===== config.mk =====
export PLATFORM = ihp-sg13g2
export DESIGN_NAME = uart_tx_scheduler
export DESIGN_NICKNAME = d
export VERILOG_FILES = /design/src/rtl/uart_pkg.sv /design/src/rtl/rr_arbiter.sv /design/src/rtl/uart_tx_scheduler.sv
export SDC_FILE = /design/constraint.sdc
export NUM_CORES = 1
export LEC_CHECK = 0
export BUFFER_PORTS_ARGS = -buffer_cell sg13g2_buf_2
export CAP_MARGIN = 0
export CORE_MARGIN = 20
export CORE_UTILIZATION = 56
export CTS_BUF_LIST = sg13g2_buf_4 sg13g2_buf_8
export DETAILED_ROUTE_END_ITERATION = 8
export PLACE_DENSITY_LB_ADDON = 0.25
export SLEW_MARGIN = 20
export SYNTH_ARGS = -nofsm -noshare
export SYNTH_HDL_FRONTEND = slang
export SYNTH_SLANG_ARGS = --single-unit

===== constraint.sdc =====
create_clock -name clk -period 1.5 [get_ports clk]
set_input_delay 0 -clock clk [delete_from_list [all_inputs] [get_ports clk]]
set_output_delay 0 -clock clk [all_outputs]
set_load 0.01 [all_outputs]

===== src/rtl/uart_pkg.sv =====
// Shared types and constants for the UART transmit path.
package uart_pkg;

  typedef enum logic [2:0] {
    DRAIN  = 3'd0,
    IDLE   = 3'd1,
    LAUNCH = 3'd2,
    FRAME  = 3'd3,
    GUARD  = 3'd4
  } TxSchedState;

  localparam int FRAME_BITS        = 10;
  localparam int TX_LAUNCH_LATENCY = 2;

  // Cycles from the transmitter start pulse until it is back in IDLE.
  function automatic int frame_cycles(input int cycles_per_sample);
    return FRAME_BITS * cycles_per_sample + TX_LAUNCH_LATENCY;
  endfunction

endpackage


===== src/rtl/rr_arbiter.sv =====
// Combinational round-robin picker: first requester above ptr, wrapping modulo N.
module rr_arbiter #(
  parameter int N = 4
) (
  input  logic [N-1:0]         req,
  input  logic [$clog2(N)-1:0] ptr,
  output logic [N-1:0]         grant,
  output logic [$clog2(N)-1:0] grant_idx
);

  localparam int IDX_W = $clog2(N);

  int   cand_s;
  logic found_s;

  // Scan ptr+1 .. ptr+N and keep the first asserted request.
  always_comb begin
    grant     = '0;
    grant_idx = '0;
    found_s   = 1'b0;
    cand_s    = 0;
    for (int off = 1; off <= N; off++) begin
      cand_s = (int'(ptr) + off) % N;
      if (!found_s && req[IDX_W'(cand_s)]) begin
        grant[IDX_W'(cand_s)] = 1'b1;
        grant_idx             = IDX_W'(cand_s);
        found_s               = 1'b1;
      end else begin
        found_s = found_s;
      end
    end
  end

endmodule


===== src/rtl/uart_tx_scheduler.sv =====
// Round-robin scheduler sharing one uart_transmitter among NUM_REQ byte producers;
// frame completion is timed locally since the transmitter has no busy output.
module uart_tx_scheduler
  import uart_pkg::*;
#(
  parameter int NUM_REQ           = 4,
  parameter int CYCLES_PER_SAMPLE = 10416,
  parameter int GUARD_CYCLES      = 2
) (
  input  logic                       clk,
  input  logic                       r_reset,
  input  logic [NUM_REQ-1:0]         i_req_valid,
  input  logic [NUM_REQ*8-1:0]       i_req_data,
  output logic [NUM_REQ-1:0]         o_req_ready,
  output logic [7:0]                 o_tx_data,
  output logic                       o_tx_start,
  output logic                       o_busy,
  output logic [$clog2(NUM_REQ)-1:0] o_grant_id
);

  localparam int FRAME_CYCLES = frame_cycles(CYCLES_PER_SAMPLE);
  localparam int CNT_W        = $clog2(FRAME_CYCLES + 1);
  localparam int IDX_W        = $clog2(NUM_REQ);

  localparam logic [CNT_W-1:0] FRAME_LAST = CNT_W'(FRAME_CYCLES - 1);
  localparam logic [CNT_W-1:0] GUARD_LAST = CNT_W'((GUARD_CYCLES > 0) ? (GUARD_CYCLES - 1) : 0);
  localparam logic [IDX_W-1:0] PTR_INIT   = IDX_W'(NUM_REQ - 1);

  TxSchedState        state_r, state_s;
  logic [CNT_W-1:0]   cnt_r, cnt_s;
  logic [7:0]         tx_data_r, tx_data_s;
  logic [IDX_W-1:0]   grant_id_r, grant_id_s;
  logic [IDX_W-1:0]   ptr_r, ptr_s;
  logic [NUM_REQ-1:0] grant_s;
  logic [IDX_W-1:0]   win_idx_s;

  rr_arbiter #(
    .N (NUM_REQ)
  ) u_arb (
    .req       (i_req_valid),
    .ptr       (ptr_r),
    .grant     (grant_s),
    .grant_idx (win_idx_s)
  );

  // State, frame counter and captured-byte registers.
  always_ff @(posedge clk) begin
    if (r_reset) begin
      state_r    <= DRAIN;
      cnt_r      <= '0;
      tx_data_r  <= 8'h00;
      grant_id_r <= '0;
      ptr_r      <= PTR_INIT;
    end else begin
      state_r    <= state_s;
      cnt_r      <= cnt_s;
      tx_data_r  <= tx_data_s;
      grant_id_r <= grant_id_s;
      ptr_r      <= ptr_s;
    end
  end

  // Next-state and datapath update.
  always_comb begin
    state_s    = state_r;
    cnt_s      = cnt_r;
    tx_data_s  = tx_data_r;
    grant_id_s = grant_id_r;
    ptr_s      = ptr_r;
    case (state_r)
      DRAIN: begin
        // Give a frame that was in flight across reset time to finish.
        if (cnt_r == FRAME_LAST) begin
          state_s = IDLE;
          cnt_s   = '0;
        end else begin
          cnt_s = cnt_r + CNT_W'(1);
        end
      end
      IDLE: begin
        if (|i_req_valid) begin
          state_s    = LAUNCH;
          tx_data_s  = i_req_data[{win_idx_s, 3'b000} +: 8];
          grant_id_s = win_idx_s;
          ptr_s      = win_idx_s;
        end else begin
          state_s = IDLE;
        end
      end
      LAUNCH: begin
        state_s = FRAME;
        cnt_s   = '0;
      end
      FRAME: begin
        if (cnt_r == FRAME_LAST) begin
          state_s = (GUARD_CYCLES == 0) ? IDLE : GUARD;
          cnt_s   = '0;
        end else begin
          cnt_s = cnt_r + CNT_W'(1);
        end
      end
      GUARD: begin
        if (cnt_r == GUARD_LAST) begin
          state_s = IDLE;
          cnt_s   = '0;
        end else begin
          cnt_s = cnt_r + CNT_W'(1);
        end
      end
      default: begin
        state_s = DRAIN;
        cnt_s   = '0;
      end
    endcase
  end

  // Ready is offered only from the registered IDLE state.
  always_comb begin
    o_req_ready = '0;
    if (state_r == IDLE) begin
      o_req_ready = grant_s;
    end else begin
      o_req_ready = '0;
    end
  end

  assign o_tx_start = (state_r == LAUNCH);
  assign o_busy     = (state_r != IDLE);
  assign o_tx_data  = tx_data_r;
  assign o_grant_id = grant_id_r;

endmodule

After elaboration in Yosys (flattened, before gate mapping)
Index checks and enable logic that the tools add are counted.

cells by class
  $add $sub $neg = 5
  magnitude comparators = 8
  equality and inequality tests = 10
  shift operators = 1
  multiplexer cells = 40
  bitwise logic cells = 3
  reductions and logical operators = 15

operators by type and width
  kind                                                                                 number
  17-bit case mux with 3 select lines                                                  1
  17-bit two-way mux                                                                   2
  32-bit by 6-bit variable part select with 8-bit output                               1
  4-bit two-way mux                                                                    5
  17-bit by 1-bit adder with 17-bit output, second input constant                      1
  17-bit by 1-bit == test with 1-bit output, second input constant                     1
  17-bit == test, second input constant                                                1
  2-bit by 4-bit < comparator with 1-bit output, second input constant                 4
  1-bit two-way mux                                                                    15
  3-bit case mux with 5 select lines                                                   1
  4-bit bitwise OR                                                                     3
  2-bit two-way mux                                                                    5
  3-bit two-way mux                                                                    3
  1-bit binary-select mux with 2-bit select                                            4
  1-bit demux with 2-bit select                                                        4
  2-bit by 1-bit greater-or-equal comparator with 1-bit output, second input constant  4
  1-bit logical AND                                                                    7
  3-bit by 2-bit == test with 1-bit output, second input constant                      2
  2-bit inequality test, second input constant                                         3
  2-bit by 1-bit adder with 2-bit output, second input constant                        2
  2-bit adder, second input constant                                                   2
  4-bit OR reduction                                                                   1
  3-bit by 1-bit == test with 1-bit output, second input constant                      1
  3-bit == test, second input constant                                                 1
  other kinds (6)                                                                      8

word-level totals
  flip-flop bits (word level) = 32
  input bits = 38
  logic and storage cells = 87

Longest topological paths before layout
Gate-level depths: netlist of the first run.

  depth in word-level cells = 15
  depth in mapped cells = 7
  depth with buffers taken out = 6

Hierarchy
From an unflattened synthesis of the first run, not the netlist that was laid out.

unflattened totals
  cells, all modules = 228
  area total of the unflattened synthesis = 3641.5 um2

by module, submodules not included
  module             instances  cells an instance  area each (um2)  sequential area each (um2)
  uart_tx_scheduler  1          201                3396.6           1567.6
  rr_arbiter         1          27                 244.9            0.0

Least setup slack after synthesis of the first run
No wires, ideal clock.

  path kind = register to register
  from = reg state_r[1]
  to = reg cnt_r[15]
  library setup time = 0.120 ns
  arrival = 1.008 ns
  required time = 1.380 ns
  setup slack = 0.372 ns
  stages on the path, launching flop included = 7
  period minus slack after synthesis = 1.128 ns
  cell sequence = dfrbpq_1 > nand2b_2 > o21ai_1 > nor3_2 > nand4_1 > xor2_1 > nor2_2

between the ends
  cells in the longest elaborated chain, start to end = 3
  elaborated cells between the ends (all ways) = 6

RTL lines
  what                                                                                  RTL line                 RTL
  start, declared                                                                       uart_tx_scheduler.sv:29  TxSchedState state_r, state_s;
  start signal, assigned                                                                uart_tx_scheduler.sv:55  state_r <= state_s;
  3-bit by 2-bit == test with 1-bit output / 3-bit logical NOT (equally long branches)  uart_tx_scheduler.sv:70  case (state_r)
  2-bit OR reduction (no line)                                                          -
  17-bit case mux with 3 select lines                                                   uart_tx_scheduler.sv:70
  end signal, assigned                                                                  uart_tx_scheduler.sv:56  cnt_r <= cnt_s;
  end, declared                                                                         uart_tx_scheduler.sv:30  logic [CNT_W-1:0] cnt_r, cnt_s;

Several ways; a longest one is shown, not always the timed one.
A chain may end at the register's enable or synchronous reset.

Worst setup path after layout of the first run
  from = reg state_r[1]
  to = reg cnt_r[7]

The elaborated chain is that of the path after synthesis.

==> impl_table.tex, run 1 <==
\begin{tabular}{lr}
\hline
Metric & Value \\
\hline
\multicolumn{2}{l}{\textbf{Clocking}} \\
\quad Clock Pin Slew Worst Setup and Hold Paths & 0.04 ns \\
\quad \# clock sinks & 32 \\
\quad Post-CTS setup buffer count & 0 \\
\quad Num CTS Buffers & 9 \\
\quad Insertion delay to the later sink of the worst-skew pair & 0.22 ns \\
\quad Maximum buffer depth of the clock tree & 2 \\
\quad Cell chosen for the clock root & sg13g2\_buf\_4 \\
\quad TritonCTS clock tree & done \\
\quad H-tree Lvls & 3 \\
\multicolumn{2}{l}{\textbf{GRT}} \\
\quad Global route total overflow & 0 \\
\quad Pin count of the biggest net entering global routing & 9 \\
\quad Antenna violations before repair & 0 \\
\quad GR Util All Layers & 6.69\% \\
\quad Via count of the first global-routing pass & 1781 \\
\quad Wire length of the first global-routing pass & 10.5 mm \\
\multicolumn{2}{l}{\textbf{Finish}} \\
\quad Diodes inserted & 0 \\
\quad Post-synthesis to final-layout area growth & 21.1\% \\
\quad Fraction of layout instances using a drive strength above 1 & 22.3\% \\
\quad Final design utilization & 72.1\% \\
\quad Layout fillers & 289 \\
\quad Count of nets after finishing & 349 \\
\multicolumn{2}{l}{\textbf{STA}} \\
\quad Number of max-fanout violations in the final report & 0 \\
\quad Accumulated negative setup slack & 0 ns \\
\quad Pin slew with the least headroom to its limit & 0.391 ns \\
\quad Final Hold Viols & 0 \\
\quad Timing-limited maximum frequency & 0.753 GHz \\
\quad Worst slew slack as a fraction of its limit & 84.4\% \\
\quad Final min period & 1.33 ns \\
\quad Worst hold slack & 0.124 ns \\
\quad Final setup skew & 0.00467 ns \\
\quad Total count of max-transition violations in the final report & 0 \\
\quad Setup Viol. Count Final & 0 \\
\quad RSZ-0062 raised after global routing & no \\
\quad Period utilisation layout & 88.6\% \\
\multicolumn{2}{l}{\textbf{Synth}} \\
\quad Number of library cell types mapped by synthesis & 32 \\
\quad Mapped cell area & 3570 µm² \\
\quad Sequential-to-total area share from yosys stat & 44.0\% \\
\quad Avg Cell Area, Syn & 16.4 µm² \\
\quad Dominant synthesized flop cell & sg13g2\_dfrbpq\_1 \\
\quad Most instantiated cells after synthesis & sg13g2\_dfrbpq\_1, sg13g2\_nor2\_1, sg13g2\_nand2\_1 \\
\quad Proportion of netlist area held by the largest area contributor & 44.0\% \\
\quad Warning count from the yosys run & 1 \\
\quad Synth Instances & 217 \\
\quad Flops \& latches, synth & 32 \\
\quad Library cell with the largest summed area after synthesis & sg13g2\_dfrbpq\_1 \\
\quad Synth top area cells & sg13g2\_dfrbpq\_1, sg13g2\_mux4\_1, sg13g2\_nor2\_1 \\
\multicolumn{2}{l}{\textbf{Floorplan}} \\
\quad Area of the die & 14300 µm² \\
\quad I/O pins & 54 \\
\quad DIE HEIGHT & 120 µm \\
\quad Effective utilization at floorplan & 59.5\% \\
\quad Chip width & 120 µm \\
\quad Area of the core & 5990 µm² \\
\quad Well Taps & 0 \\
\quad Total number of placement rows & 20 \\
\multicolumn{2}{l}{\textbf{Drt}} \\
\quad Final routed DRC violation total & 0 \\
\quad Remaining number of nets flagged by the antenna check after routing & 0 \\
\quad Metal2 Wirelength & 3.58 mm \\
\quad Vias per cell & 5.42 \\
\quad Drt wl/cell & 21.1 µm \\
\quad Routed Metal3 length & 2.83 mm \\
\quad Total iterations of the first detailed-routing run & 4 \\
\quad Metal4 routed WL & 111 µm \\
\quad Detailed-route via count & 1676 \\
\quad DRT Wirelength & 6.52 mm \\
\quad Initial DRC Count & 69 \\
\multicolumn{2}{l}{\textbf{Power}} \\
\quad Leakage & 0.126 µW \\
\quad Peak ir drop on the vdd network & 3.82 mV \\
\quad Power density over the cells & 601 nW/µm² \\
\multicolumn{2}{l}{\textbf{Setup path}} \\
\quad Worst setup slack for register-to-register paths & 0.17 ns \\
\quad Crit. Startpoint & state\_r[1] \\
\quad Register-to-Register Path Depth & 7 \\
\quad FF-to-FF End & cnt\_r[7] \\
\quad Maximum fanout count along the critical path & 8 \\
\quad Critical Path Source Type & flip-flop \\
\quad Category of the worst setup path capture point & flip-flop \\
\quad Required time of the worst setup path & 1.59 ns \\
\quad Setup Crit Path Kind & flip-flop to flip-flop \\
\quad Arrival time reported for the critical path endpoint & 1.42 ns \\
\quad End point of the critical path & cnt\_r[7] \\
\quad Startpoint of the lowest-slack register-to-register path & state\_r[1] \\
\multicolumn{2}{l}{\textbf{Placement}} \\
\quad Number of buffers added on ports & 51 \\
\quad Weighted congestion at the end of routability-driven global placement & 0.544 \\
\quad Placed wire-length estimate after detailed placement & 5.34 mm \\
\multicolumn{2}{l}{\textbf{Run}} \\
\quad Max-cap violations & 0 \\
\multicolumn{2}{l}{\textbf{Hold path}} \\
\quad Class of the worst hold path & input pin to flip-flop \\
\multicolumn{2}{l}{\textbf{Status}} \\
\quad Result of the run & finished clean \\
\hline
\end{tabular}
## worst min-delay path by stage
stage | start | endpoint | slack [ns] | cells after the start
floorplan | r_reset | o_tx_data[5] | 0.05 | 1
global placement | r_reset | state_r[0] | 0.19 | 2
detailed placement | r_reset | state_r[0] | 0.19 | 2
CTS | i_req_valid[0] | state_r[0] | 0.12 | 5
global route | i_req_data[21] | o_tx_data[5] | 0.12 | 4
finish | i_req_valid[0] | state_r[0] | 0.12 | 5
## critical path, cell delays in order, from the launching register on
cell             delay (ns)
sg13g2_dfrbpq_1        0.26
sg13g2_nand2b_2        0.14
sg13g2_o21ai_1         0.13
sg13g2_nor3_2          0.25
sg13g2_buf_1           0.15
sg13g2_nand3_1         0.10
sg13g2_xor2_1          0.12
sg13g2_nor2_1          0.05
## placed cells by master, fill, tap and decap left out, types with 6 or more instances in the layout
| cell type | instances |
|---|---|
| sg13g2_nor3_1 | 6 |
| sg13g2_buf_2 | 52 |
| sg13g2_o21ai_1 | 11 |
| sg13g2_buf_1 | 8 |
| sg13g2_mux4_1 | 8 |
| sg13g2_nand4_1 | 8 |
| sg13g2_nor2_1 | 32 |
| sg13g2_a21oi_1 | 18 |
| sg13g2_nand2_1 | 26 |
| sg13g2_inv_1 | 13 |
| sg13g2_buf_4 | 9 |
| sg13g2_xor2_1 | 9 |
| sg13g2_tiehi | 32 |
| sg13g2_and2_1 | 6 |
| sg13g2_dfrbpq_1 | 32 |
| sg13g2_xnor2_1 | 8 |
## repair_timing
item / CTS / global route
gates resized for setup: 0 / 0
hold buffers: 1 / 0
hold endpoints to repair: 5 / 0
## routing by layer
metal   up-vias  share of wire, %  global-route usage [%]
Metal5        -                 0                       0
Metal4        0               1.7                       0
Metal3       26                43                    10.2
Metal2      726                55                    17.4
Metal1      924                 -                       -
## power by group
| group | total, µW | switching, µW | internal, µW |
|---|---|---|---|
| Sequential | 1390 | 66.9 | 1320 |
| Combinational | 794 | 411 | 383 |
| Clock | 412 | 193 | 219 |
| Total | 2590 | 671 | 1920 |
## layout make-up
cell class	count	area [µm²]	area share, %
Multi-Input combinational cell	160	1750	40.6
Sequential cell	32	1570	36.3
Timing Repair Buffer	61	546	12.7
Tie cell	34	247	5.72
Clock buffer	9	131	3.03
Inverter	13	70.8	1.64
## flip-flops by register name, summed over array words and instances (netlist names)
| signal | flops |
|---|---|
| cnt_r | 17 |
| o_tx_data | 8 |
| state_r | 3 |
| o_grant_id | 2 |
| ptr_r | 2 |
## per-stage QoR
step	total power, µW	worst slack (ns)	instances	area (µm²)
5_1_grt	2730	0.0582	309	4320
4_1_cts	2610	0.166	309	4320
3_5_place_dp	2190	0.184	299	4170
3_3_place_gp	2180	0.227	299	4170
2_1_floorplan	2030	0.372	249	3800
6_report	2590	0.171	309	4320
## cell families (layout without fill, tap and decap cells)
group	Yosys count	count (layout)	share of synthesized area [%]
xor gates and xnor gates	17	17	6.92
other	2	34	0.407
DFF	32	32	44.0
buffers and inverters	23	83	6.41
and+or+nand+nor	101	101	24.5
AOI/OAI and AO/OA	34	34	9.26
muxes	8	8	8.55
Note: power is estimated with default switching activity, not from simulation.
==> run 2: changes to the inputs <==
- ABC_AREA: unset -> 1
- CAP_MARGIN: 0 -> unset
- CORE_UTILIZATION: 56 -> 57
- MAX_ROUTING_LAYER: unset -> Metal4
==> run 2 against run 1 <==
Against the previous run:
- sequential cell count unchanged
- clock-buffer cell count unchanged
- final cell count increased by 39%
- hold slack got worse by 0.074 ns
- routed wire length increased by 29%
- cell area increased by 16%
- critical path depth increased by 7
- clock skew increased by 0.0016 ns
- sequential power increased by 4%
- power increased by 34%
- maximum frequency decreased by 8.1%
- critical endpoint is now o_tx_data[7]
==> impl_table.tex, run 2 <==
\begin{tabular}{lr}
\hline
Metric & Value \\
\hline
\multicolumn{2}{l}{\textbf{Finish}} \\
\quad Flip-flop count of the largest register after layout & 17 (unchanged) \\
\quad Fraction of layout instances using a drive strength above 1 & 23.3\% (+0.93 points) \\
\quad Count of nets after finishing & 470 (+35\%) \\
\quad Final Cell Area & 5020 µm² (+16\%) \\
\quad Commonest non-fill, non-tap cells in the layout & sg13g2\_nand2\_1, sg13g2\_buf\_2, sg13g2\_nor2\_1, sg13g2\_nand3\_1, sg13g2\_tiehi \\
\quad Diodes inserted & 0 (unchanged) \\
\quad Most common library cell in the layout ignoring fill and taps & sg13g2\_nand2\_1 \\
\quad Most flops, register & cnt\_r \\
\quad Final design utilization & 76.1\% (+4.0 points) \\
\quad Post-synthesis to final-layout area growth & 27.0\% \\
\multicolumn{2}{l}{\textbf{Drt}} \\
\quad Routed Metal3 length & 3.47 mm (+22\%) \\
\quad Vias per cell & 5.33 (-1.6\%) \\
\quad Metal4 routed WL & 327 µm (+190\%) \\
\quad Initial DRC Count & 131 (+90\%) \\
\quad Final routed DRC violation total & 0 (unchanged) \\
\quad Drt wl/cell & 19.6 µm (-7.0\%) \\
\quad Detailed-route via count & 2294 (+37\%) \\
\quad Top layer in use & Metal4 \\
\quad DRT Wirelength & 8.45 mm (+29\%) \\
\quad Remaining number of nets flagged by the antenna check after routing & 0 (unchanged) \\
\quad Total iterations of the first detailed-routing run & 4 (unchanged) \\
\quad Metal2 Wirelength & 4.65 mm (+30\%) \\
\multicolumn{2}{l}{\textbf{Hold path}} \\
\quad Depth of the worst hold-timing path & 5 (unchanged) \\
\quad Hold endpoint & o\_tx\_data[5] \\
\quad Class of the worst hold path & input pin to flip-flop \\
\quad Critical hold path startpoint & i\_req\_data[13] \\
\multicolumn{2}{l}{\textbf{Setup path}} \\
\quad FF-to-FF End & o\_tx\_data[7] \\
\quad Required time of the worst setup path & 1.60 ns (about the same) \\
\quad Largest incremental delay on the critical path & 0.23 ns (-0.03 ns) \\
\quad Worst setup slack for register-to-register paths & 0.05 ns (-0.12 ns) \\
\quad Arrival time reported for the critical path endpoint & 1.54 ns (+0.12 ns) \\
\quad Startpoint of the lowest-slack register-to-register path & ptr\_r[0] \\
\quad Category of the worst setup path capture point & flip-flop \\
\quad Setup Crit Path Kind & flip-flop to flip-flop \\
\quad Maximum fanout count along the critical path & 8 (unchanged) \\
\quad Crit-path leading delay family & simple AND/OR/NAND/NOR gates \\
\quad WP buf/inv & 4 (+3) \\
\quad Register-to-Register Path Depth & 14 (+7) \\
\quad Crit. Startpoint & ptr\_r[0] \\
\quad Critical path cell sequence & buf\_2, nand2\_2, inv\_1, nor2\_2, nand2\_1, nand3\_1, buf\_1, nand2\_2, nand2\_2, buf\_8, nand2\_1, nand3\_1, nand2\_1, a21oi\_1 \\
\quad Critical Path Source Type & flip-flop \\
\quad Cell type of the slowest stage on the worst timing path & sg13g2\_dfrbpq\_2 \\
\multicolumn{2}{l}{\textbf{STA}} \\
\quad Setup Viol. Count Final & 0 (unchanged) \\
\quad Final min period & 1.45 ns (+0.117 ns) \\
\quad Worst setup margin & 0.0541 ns (-0.117 ns) \\
\quad Final Hold Viols & 0 (unchanged) \\
\quad Accumulated negative setup slack & 0 ns (unchanged) \\
\quad Timing-limited maximum frequency & 0.692 GHz (-8.1\%) \\
\quad Final setup skew & 0.00623 ns (+0.00156 ns) \\
\quad Worst slew slack as a fraction of its limit & 91.5\% (+7.1 points) \\
\quad Total count of max-transition violations in the final report & 0 (unchanged) \\
\quad Pin slew with the least headroom to its limit & 0.213 ns (-0.178 ns) \\
\quad Number of max-fanout violations in the final report & 0 (unchanged) \\
\quad Period utilisation layout & 96.4\% (+7.8 points) \\
\quad RSZ-0062 raised after global routing & yes \\
\multicolumn{2}{l}{\textbf{Synth}} \\
\quad Most instantiated cells after synthesis & sg13g2\_nand2\_1, sg13g2\_nor2\_1, sg13g2\_nand3\_1 \\
\quad Dominant synthesized flop cell & sg13g2\_dfrbpq\_1 \\
\quad Mapped cell area & 3950 µm² (+11\%) \\
\quad Proportion of netlist area held by the largest area contributor & 39.7\% (-4.3 points) \\
\quad Synth top area cells & sg13g2\_dfrbpq\_1, sg13g2\_nand2\_1, sg13g2\_nand3\_1 \\
\quad Number of library cell types mapped by synthesis & 31 (-3.1\%) \\
\quad Flops \& latches, synth & 32 (unchanged) \\
\quad Sequential-to-total area share from yosys stat & 39.7\% (-4.3 points) \\
\quad Most used standard cell by instance count after synthesis & sg13g2\_nand2\_1 \\
\quad Avg Cell Area, Syn & 12.5 µm² (-24\%) \\
\quad Library cell with the largest summed area after synthesis & sg13g2\_dfrbpq\_1 \\
\quad Synth Instances & 317 (+46\%) \\
\quad Warning count from the yosys run & 1 (unchanged) \\
\multicolumn{2}{l}{\textbf{Placement}} \\
\quad Number of buffers added on ports & 51 (unchanged) \\
\quad Weighted congestion at the end of routability-driven global placement & 0.654 (+20\%) \\
\quad Placed wire-length estimate after detailed placement & 6.63 mm (+24\%) \\
\quad DP Area & 4720 µm² (+13\%) \\
\quad Pre-CTS worst setup slack & 0.0351 ns (-0.149 ns) \\
\multicolumn{2}{l}{\textbf{Run}} \\
\quad Max-cap violations & 0 (unchanged) \\
\multicolumn{2}{l}{\textbf{Floorplan}} \\
\quad Total number of placement rows & 21 (+5.0\%) \\
\quad Effective utilization at floorplan & 59.9\% (+0.35 points) \\
\quad Chip width & 123 µm (+2.9\%) \\
\quad DIE HEIGHT & 123 µm (+2.9\%) \\
\quad Area of the core & 6590 µm² (+10\%) \\
\quad Area of the die & 15200 µm² (+5.8\%) \\
\quad Well Taps & 0 (unchanged) \\
\quad I/O pins & 54 (unchanged) \\
\multicolumn{2}{l}{\textbf{Clocking}} \\
\quad TritonCTS clock tree & done \\
\quad \# clock sinks & 32 (unchanged) \\
\quad H-tree Lvls & 3 (unchanged) \\
\quad Cell chosen for the clock root & sg13g2\_buf\_4 \\
\quad Maximum buffer depth of the clock tree & 2 (unchanged) \\
\quad Insertion delay to the later sink of the worst-skew pair & 0.22 ns (about the same) \\
\quad Clock Pin Slew Worst Setup and Hold Paths & 0.04 ns (about the same) \\
\quad Num CTS Buffers & 9 (unchanged) \\
\multicolumn{2}{l}{\textbf{GRT}} \\
\quad Pin count of the biggest net entering global routing & 9 (unchanged) \\
\quad Global route total overflow & 0 (unchanged) \\
\quad GR Util All Layers & 10.8\% (+4.1 points) \\
\quad Antenna violations before repair & 0 (unchanged) \\
\quad Via count of the first global-routing pass & 2281 (+28\%) \\
\quad Wire length of the first global-routing pass & 13.6 mm (+29\%) \\
\multicolumn{2}{l}{\textbf{Power}} \\
\quad Power density over the cells & 693 nW/µm² (+15\%) \\
\quad Power consumption & 3480 µW (+34\%) \\
\quad Leakage & 0.123 µW (-2.3\%) \\
\quad Peak ir drop on the vdd network & 17.4 mV (+360\%) \\
\multicolumn{2}{l}{\textbf{Status}} \\
\quad Result of the run & finished clean \\
\hline
\end{tabular}
[run 2: cell types whose count changed after synthesis, moves of 8 or more]
cell / previous run / this run
sg13g2_inv_1: 13 / 32
sg13g2_nor2_1: 32 / 41
sg13g2_nor2_2: 4 / 13
sg13g2_nor3_1: 6 / 16
sg13g2_nand2_1: 26 / 69
sg13g2_nand3_1: 4 / 35
sg13g2_mux4_1: 8 / 0
[run 2: worst register-to-register path: cells and delay by family, from the launching register on]
kind	cells	stage delay, ns
flip-flops	1	0.23
AND/OR/NAND/NOR	9	0.67
AO/OA/AOI/OAI	1	0.05
buffers and inverters	4	0.39
[run 2: cell families (layout without fill, tap and decap cells)]
group	after synthesis	count (layout)	synth area share, %
flops	32	32	39.7
buf+inv	45	126	7.90
xor+xnor	4	4	1.47
simple gates	205	205	43.7
other cells	2	34	0.368
compound gates	29	29	6.89
[run 2: area by class of cell]
| cell class | instances | area (µm²) |
|---|---|---|
| inverter | 35 | 201 |
| multi-input combinational | 238 | 2080 |
| clock buffer | 9 | 131 |
| timing repair buffer | 82 | 789 |
| tie | 34 | 247 |
| fill | 321 | 1580 |
| sequential | 32 | 1570 |
[run 2: worst max path at each step]
stage	endpoint	slack [ns]	depth (start not counted)
after floorplan	o_tx_data[0]	0.20	12
after global placement	o_tx_data[2]	0.09	14
after detailed placement	o_tx_data[2]	0.04	13
after CTS	o_tx_data[6]	0.02	13
after global routing	o_tx_data[7]	-0.09	13
final	o_tx_data[7]	0.05	14
[run 2: per-layer routing]
layer / vias to the layer above / GRT usage, %
Metal5: - / -
Metal1: 1239 / -
Metal3: 55 / 11.7
Metal4: 0 / 0
Metal2: 1000 / 20.3
[run 2: repair_timing]
item,CTS,global route
hold endpoints to repair,3,0
setup buffers,0,11
gates resized for setup,0,16
hold buffers,1,0
setup endpoints to repair,0,15
[run 2: stage by stage]
stage	cells	hold WS, ns
global route	430	0.0630
floorplan	349	0.174
global placement	409	0.180
CTS	419	0.0398
finish	430	0.0493
detailed placement	409	0.180
[run 2: power by group]
part / switching (µW) / internal (µW)
registers: 85.0 / 1360
clock network: 193 / 219
logic: 921 / 694
total: 1200 / 2280
==> run 3: changes to the inputs <==
- CORE_UTILIZATION: 57 -> 56
- CTS_BUF_LIST: sg13g2_buf_4 sg13g2_buf_8 -> unset
==> run 3 against run 2 <==
Against the previous run:
- die area grew 1.2%
- routed wire length grew 3.6%
- clock-buffer cell count is the same
- clock skew shrank 0.0029 ns
- combinational power grew 9%
- sequential power is essentially flat
- critical path type unchanged
- critical endpoint is now o_tx_data[6]
- largest cell class unchanged
- largest power group unchanged
==> impl_table.tex, run 3 (synthesis gave the netlist of run 2 again) <==
\begin{tabular}{lr}
\hline
Metric & Value \\
\hline
\multicolumn{2}{l}{\textbf{STA}} \\
\quad Pin slew with the least headroom to its limit & 0.242 ns (+0.0296 ns) \\
\quad Worst slew slack as a fraction of its limit & 90.3\% (-1.2 points) \\
\quad Worst setup margin & 0.0580 ns (+0.00388 ns) \\
\quad Final min period & 1.44 ns (-0.00388 ns) \\
\quad Final setup skew & 0.00335 ns (-0.00288 ns) \\
\quad Setup Viol. Count Final & 0 (unchanged) \\
\quad Final Hold Viols & 0 (unchanged) \\
\quad Period utilisation layout & 96.1\% (-0.26 points) \\
\quad Timing-limited maximum frequency & 0.693 GHz (+0.27\%) \\
\quad RSZ-0062 raised after global routing & yes \\
\quad Number of max-fanout violations in the final report & 0 (unchanged) \\
\quad Accumulated negative setup slack & 0 ns (unchanged) \\
\quad Total count of max-transition violations in the final report & 0 (unchanged) \\
\multicolumn{2}{l}{\textbf{Setup path}} \\
\quad Largest incremental delay on the critical path & 0.24 ns (about the same) \\
\quad WP buf/inv & 4 (unchanged) \\
\quad Required time of the worst setup path & 1.60 ns (about the same) \\
\quad Arrival time reported for the critical path endpoint & 1.54 ns (about the same) \\
\quad Crit-path leading delay family & simple AND/OR/NAND/NOR gates \\
\quad Critical Path Source Type & flip-flop \\
\quad Category of the worst setup path capture point & flip-flop \\
\quad Maximum fanout count along the critical path & 6 (-2) \\
\quad Cell type of the slowest stage on the worst timing path & sg13g2\_dfrbpq\_2 \\
\quad Cell with the most instances on the worst path & sg13g2\_nand2\_2 \\
\quad Startpoint of the lowest-slack register-to-register path & ptr\_r[0] \\
\quad Crit. Startpoint & ptr\_r[0] \\
\quad Setup Crit Path Kind & flip-flop to flip-flop \\
\quad Critical path cell sequence & buf\_8, nand2\_2, inv\_1, nor2\_2, nand2\_1, nand3\_1, buf\_2, nand2\_2, nand2\_2, buf\_8, nand2b\_1, nand3\_1, nand2\_1, nor2b\_1, nor2\_1 \\
\quad Worst setup slack for register-to-register paths & 0.06 ns (about the same) \\
\multicolumn{2}{l}{\textbf{Clocking}} \\
\quad H-tree Lvls & 3 (unchanged) \\
\quad Num CTS Buffers & 9 (unchanged) \\
\quad Cell chosen for the clock root & sg13g2\_buf\_4 \\
\quad Maximum buffer depth of the clock tree & 2 (unchanged) \\
\quad \# clock sinks & 32 (unchanged) \\
\quad TritonCTS clock tree & done \\
\quad Clock Pin Slew Worst Setup and Hold Paths & 0.04 ns (about the same) \\
\quad Insertion delay to the later sink of the worst-skew pair & 0.22 ns (about the same) \\
\multicolumn{2}{l}{\textbf{Floorplan}} \\
\quad I/O pins & 54 (unchanged) \\
\quad Effective utilization at floorplan & 59.6\% (-0.34 points) \\
\quad DIE HEIGHT & 124 µm (+0.60\%) \\
\quad Area of the core & 6630 µm² (+0.58\%) \\
\quad Total number of placement rows & 21 (unchanged) \\
\quad Chip width & 124 µm (+0.60\%) \\
\quad Area of the die & 15400 µm² (+1.2\%) \\
\quad Well Taps & 0 (unchanged) \\
\multicolumn{2}{l}{\textbf{Drt}} \\
\quad Drt wl/cell & 19.9 µm (+1.3\%) \\
\quad Initial DRC Count & 115 (-12\%) \\
\quad Final routed DRC violation total & 0 (unchanged) \\
\quad Detailed-route via count & 2341 (+2.0\%) \\
\quad Total iterations of the first detailed-routing run & 4 (unchanged) \\
\quad Vias per cell & 5.32 (-0.27\%) \\
\quad Remaining number of nets flagged by the antenna check after routing & 0 (unchanged) \\
\quad DRT Wirelength & 8.75 mm (+3.6\%) \\
\multicolumn{2}{l}{\textbf{Placement}} \\
\quad Number of buffers added on ports & 51 (unchanged) \\
\quad Weighted congestion at the end of routability-driven global placement & 0.664 (+1.6\%) \\
\quad Placed wire-length estimate after detailed placement & 6.85 mm (+3.3\%) \\
\quad Pre-CTS worst setup slack & 0.0169 ns (-0.0182 ns) \\
\multicolumn{2}{l}{\textbf{Power}} \\
\quad Power density over the cells & 702 nW/µm² (+1.2\%) \\
\quad Peak ir drop on the vdd network & 9.85 mV (-44\%) \\
\quad Leakage & 0.123 µW (-0.30\%) \\
\multicolumn{2}{l}{\textbf{GRT}} \\
\quad Wire length of the first global-routing pass & 13.7 mm (+1.1\%) \\
\quad GR Util All Layers & 10.9\% (+0.15 points) \\
\quad Global route total overflow & 0 (unchanged) \\
\quad Pin count of the biggest net entering global routing & 9 (unchanged) \\
\quad Antenna violations before repair & 0 (unchanged) \\
\quad Via count of the first global-routing pass & 2255 (-1.1\%) \\
\multicolumn{2}{l}{\textbf{Hold path}} \\
\quad Critical hold path startpoint & i\_req\_data[27] \\
\quad Class of the worst hold path & input pin to flip-flop \\
\multicolumn{2}{l}{\textbf{Finish}} \\
\quad Count of nets after finishing & 480 (+2.1\%) \\
\quad Post-synthesis to final-layout area growth & 31.0\% \\
\quad Flip-flop count of the largest register after layout & 17 (unchanged) \\
\quad Most common library cell in the layout ignoring fill and taps & sg13g2\_nand2\_1 \\
\quad Fraction of layout instances using a drive strength above 1 & 25.0\% (+1.7 points) \\
\quad Most flops, register & cnt\_r \\
\quad Commonest non-fill, non-tap cells in the layout & sg13g2\_nand2\_1, sg13g2\_buf\_2, sg13g2\_nor2\_1, sg13g2\_nand3\_1, sg13g2\_tiehi \\
\quad Diodes inserted & 0 (unchanged) \\
\quad Final design utilization & 78.0\% (+1.9 points) \\
\multicolumn{2}{l}{\textbf{Status}} \\
\quad Result of the run & finished clean \\
\multicolumn{2}{l}{\textbf{Run}} \\
\quad Max-cap violations & 0 (unchanged) \\
\hline
\end{tabular}
-- run 3: changes by cell type in the layout (fill, tap and decap cells not counted), moves of 2 or more --
cell | before | now
sg13g2_inv_2 | 6 | 4
sg13g2_buf_8 | 5 | 9
sg13g2_nand2_2 | 7 | 12
sg13g2_nor2_2 | 14 | 16
sg13g2_nand2_1 | 66 | 61
sg13g2_buf_1 | 22 | 28
sg13g2_nor2_1 | 40 | 38
-- run 3: path summary, 6_finish.rpt --
check | endpoint | cells past startpoint
worst max-delay path | o_tx_data[6] | 15
worst min-delay path | o_tx_data[3] | 4
worst max register to register | o_tx_data[6] | 15
worst min register to register | o_grant_id[0] | 2
-- run 3: power by group --
| group | internal [µW] | switching, µW |
|---|---|---|
| Sequential | 1360 | 88.7 |
| Clock | 219 | 191 |
| Combinational | 799 | 967 |
-- run 3: area by class of cell --
| cell class | count | area [µm²] |
|---|---|---|
| repair buffers | 92 | 922 |
| clock buffers | 9 | 131 |
| flip-flops and latches | 32 | 1570 |
| tie cells | 34 | 247 |
| fillers | 302 | 1460 |
| multi-input cells | 238 | 2100 |
| inverters | 35 | 203 |
-- run 3: routing by layer --
layer   wire length (µm)  part of all wire [%]  track usage [%]  up-vias
Metal5                 0                     0                -        -
Metal4               332                   3.8            0.181        0
Metal1                 -                     -                -     1261
Metal3              3530                    40             11.6       58
Metal2              4890                    56             20.8     1022
-- run 3: timing repair --
action | in CTS | in global routing
endpoints found under the hold margin | 3 | 0
setup buffers | 1 | 18
pin swaps | 1 | 15
gates resized for setup | 0 | 26
endpoints found under the setup margin | 1 | 15
hold buffers | 1 | 0
-- run 3: worst reg2reg max path, stage delays in order, from the launching register on --
cell and delay (ns):
sg13g2_dfrbpq_2 0.24, sg13g2_buf_8 0.10, sg13g2_nand2_2 0.05, sg13g2_inv_1 0.04
sg13g2_nor2_2 0.04, sg13g2_nand2_1 0.06, sg13g2_nand3_1 0.12, sg13g2_buf_2 0.11
sg13g2_nand2_2 0.05, sg13g2_nand2_2 0.12, sg13g2_buf_8 0.12, sg13g2_nand2b_1 0.04
sg13g2_nand3_1 0.08, sg13g2_nand2_1 0.05, sg13g2_nor2b_1 0.04, sg13g2_nor2_1 0.06
-- run 3: metrics by stage --
step	cell area, µm²	total power, µW	hold slack [ns]	cells
floorplan	4180	2430	0.174	349
global placement	4760	2940	0.164	411
detailed placement	4760	2970	0.167	411
CTS	4920	3380	0.0352	422
global route	5170	3870	0.0368	440
finish	5170	3630	0.0385	440
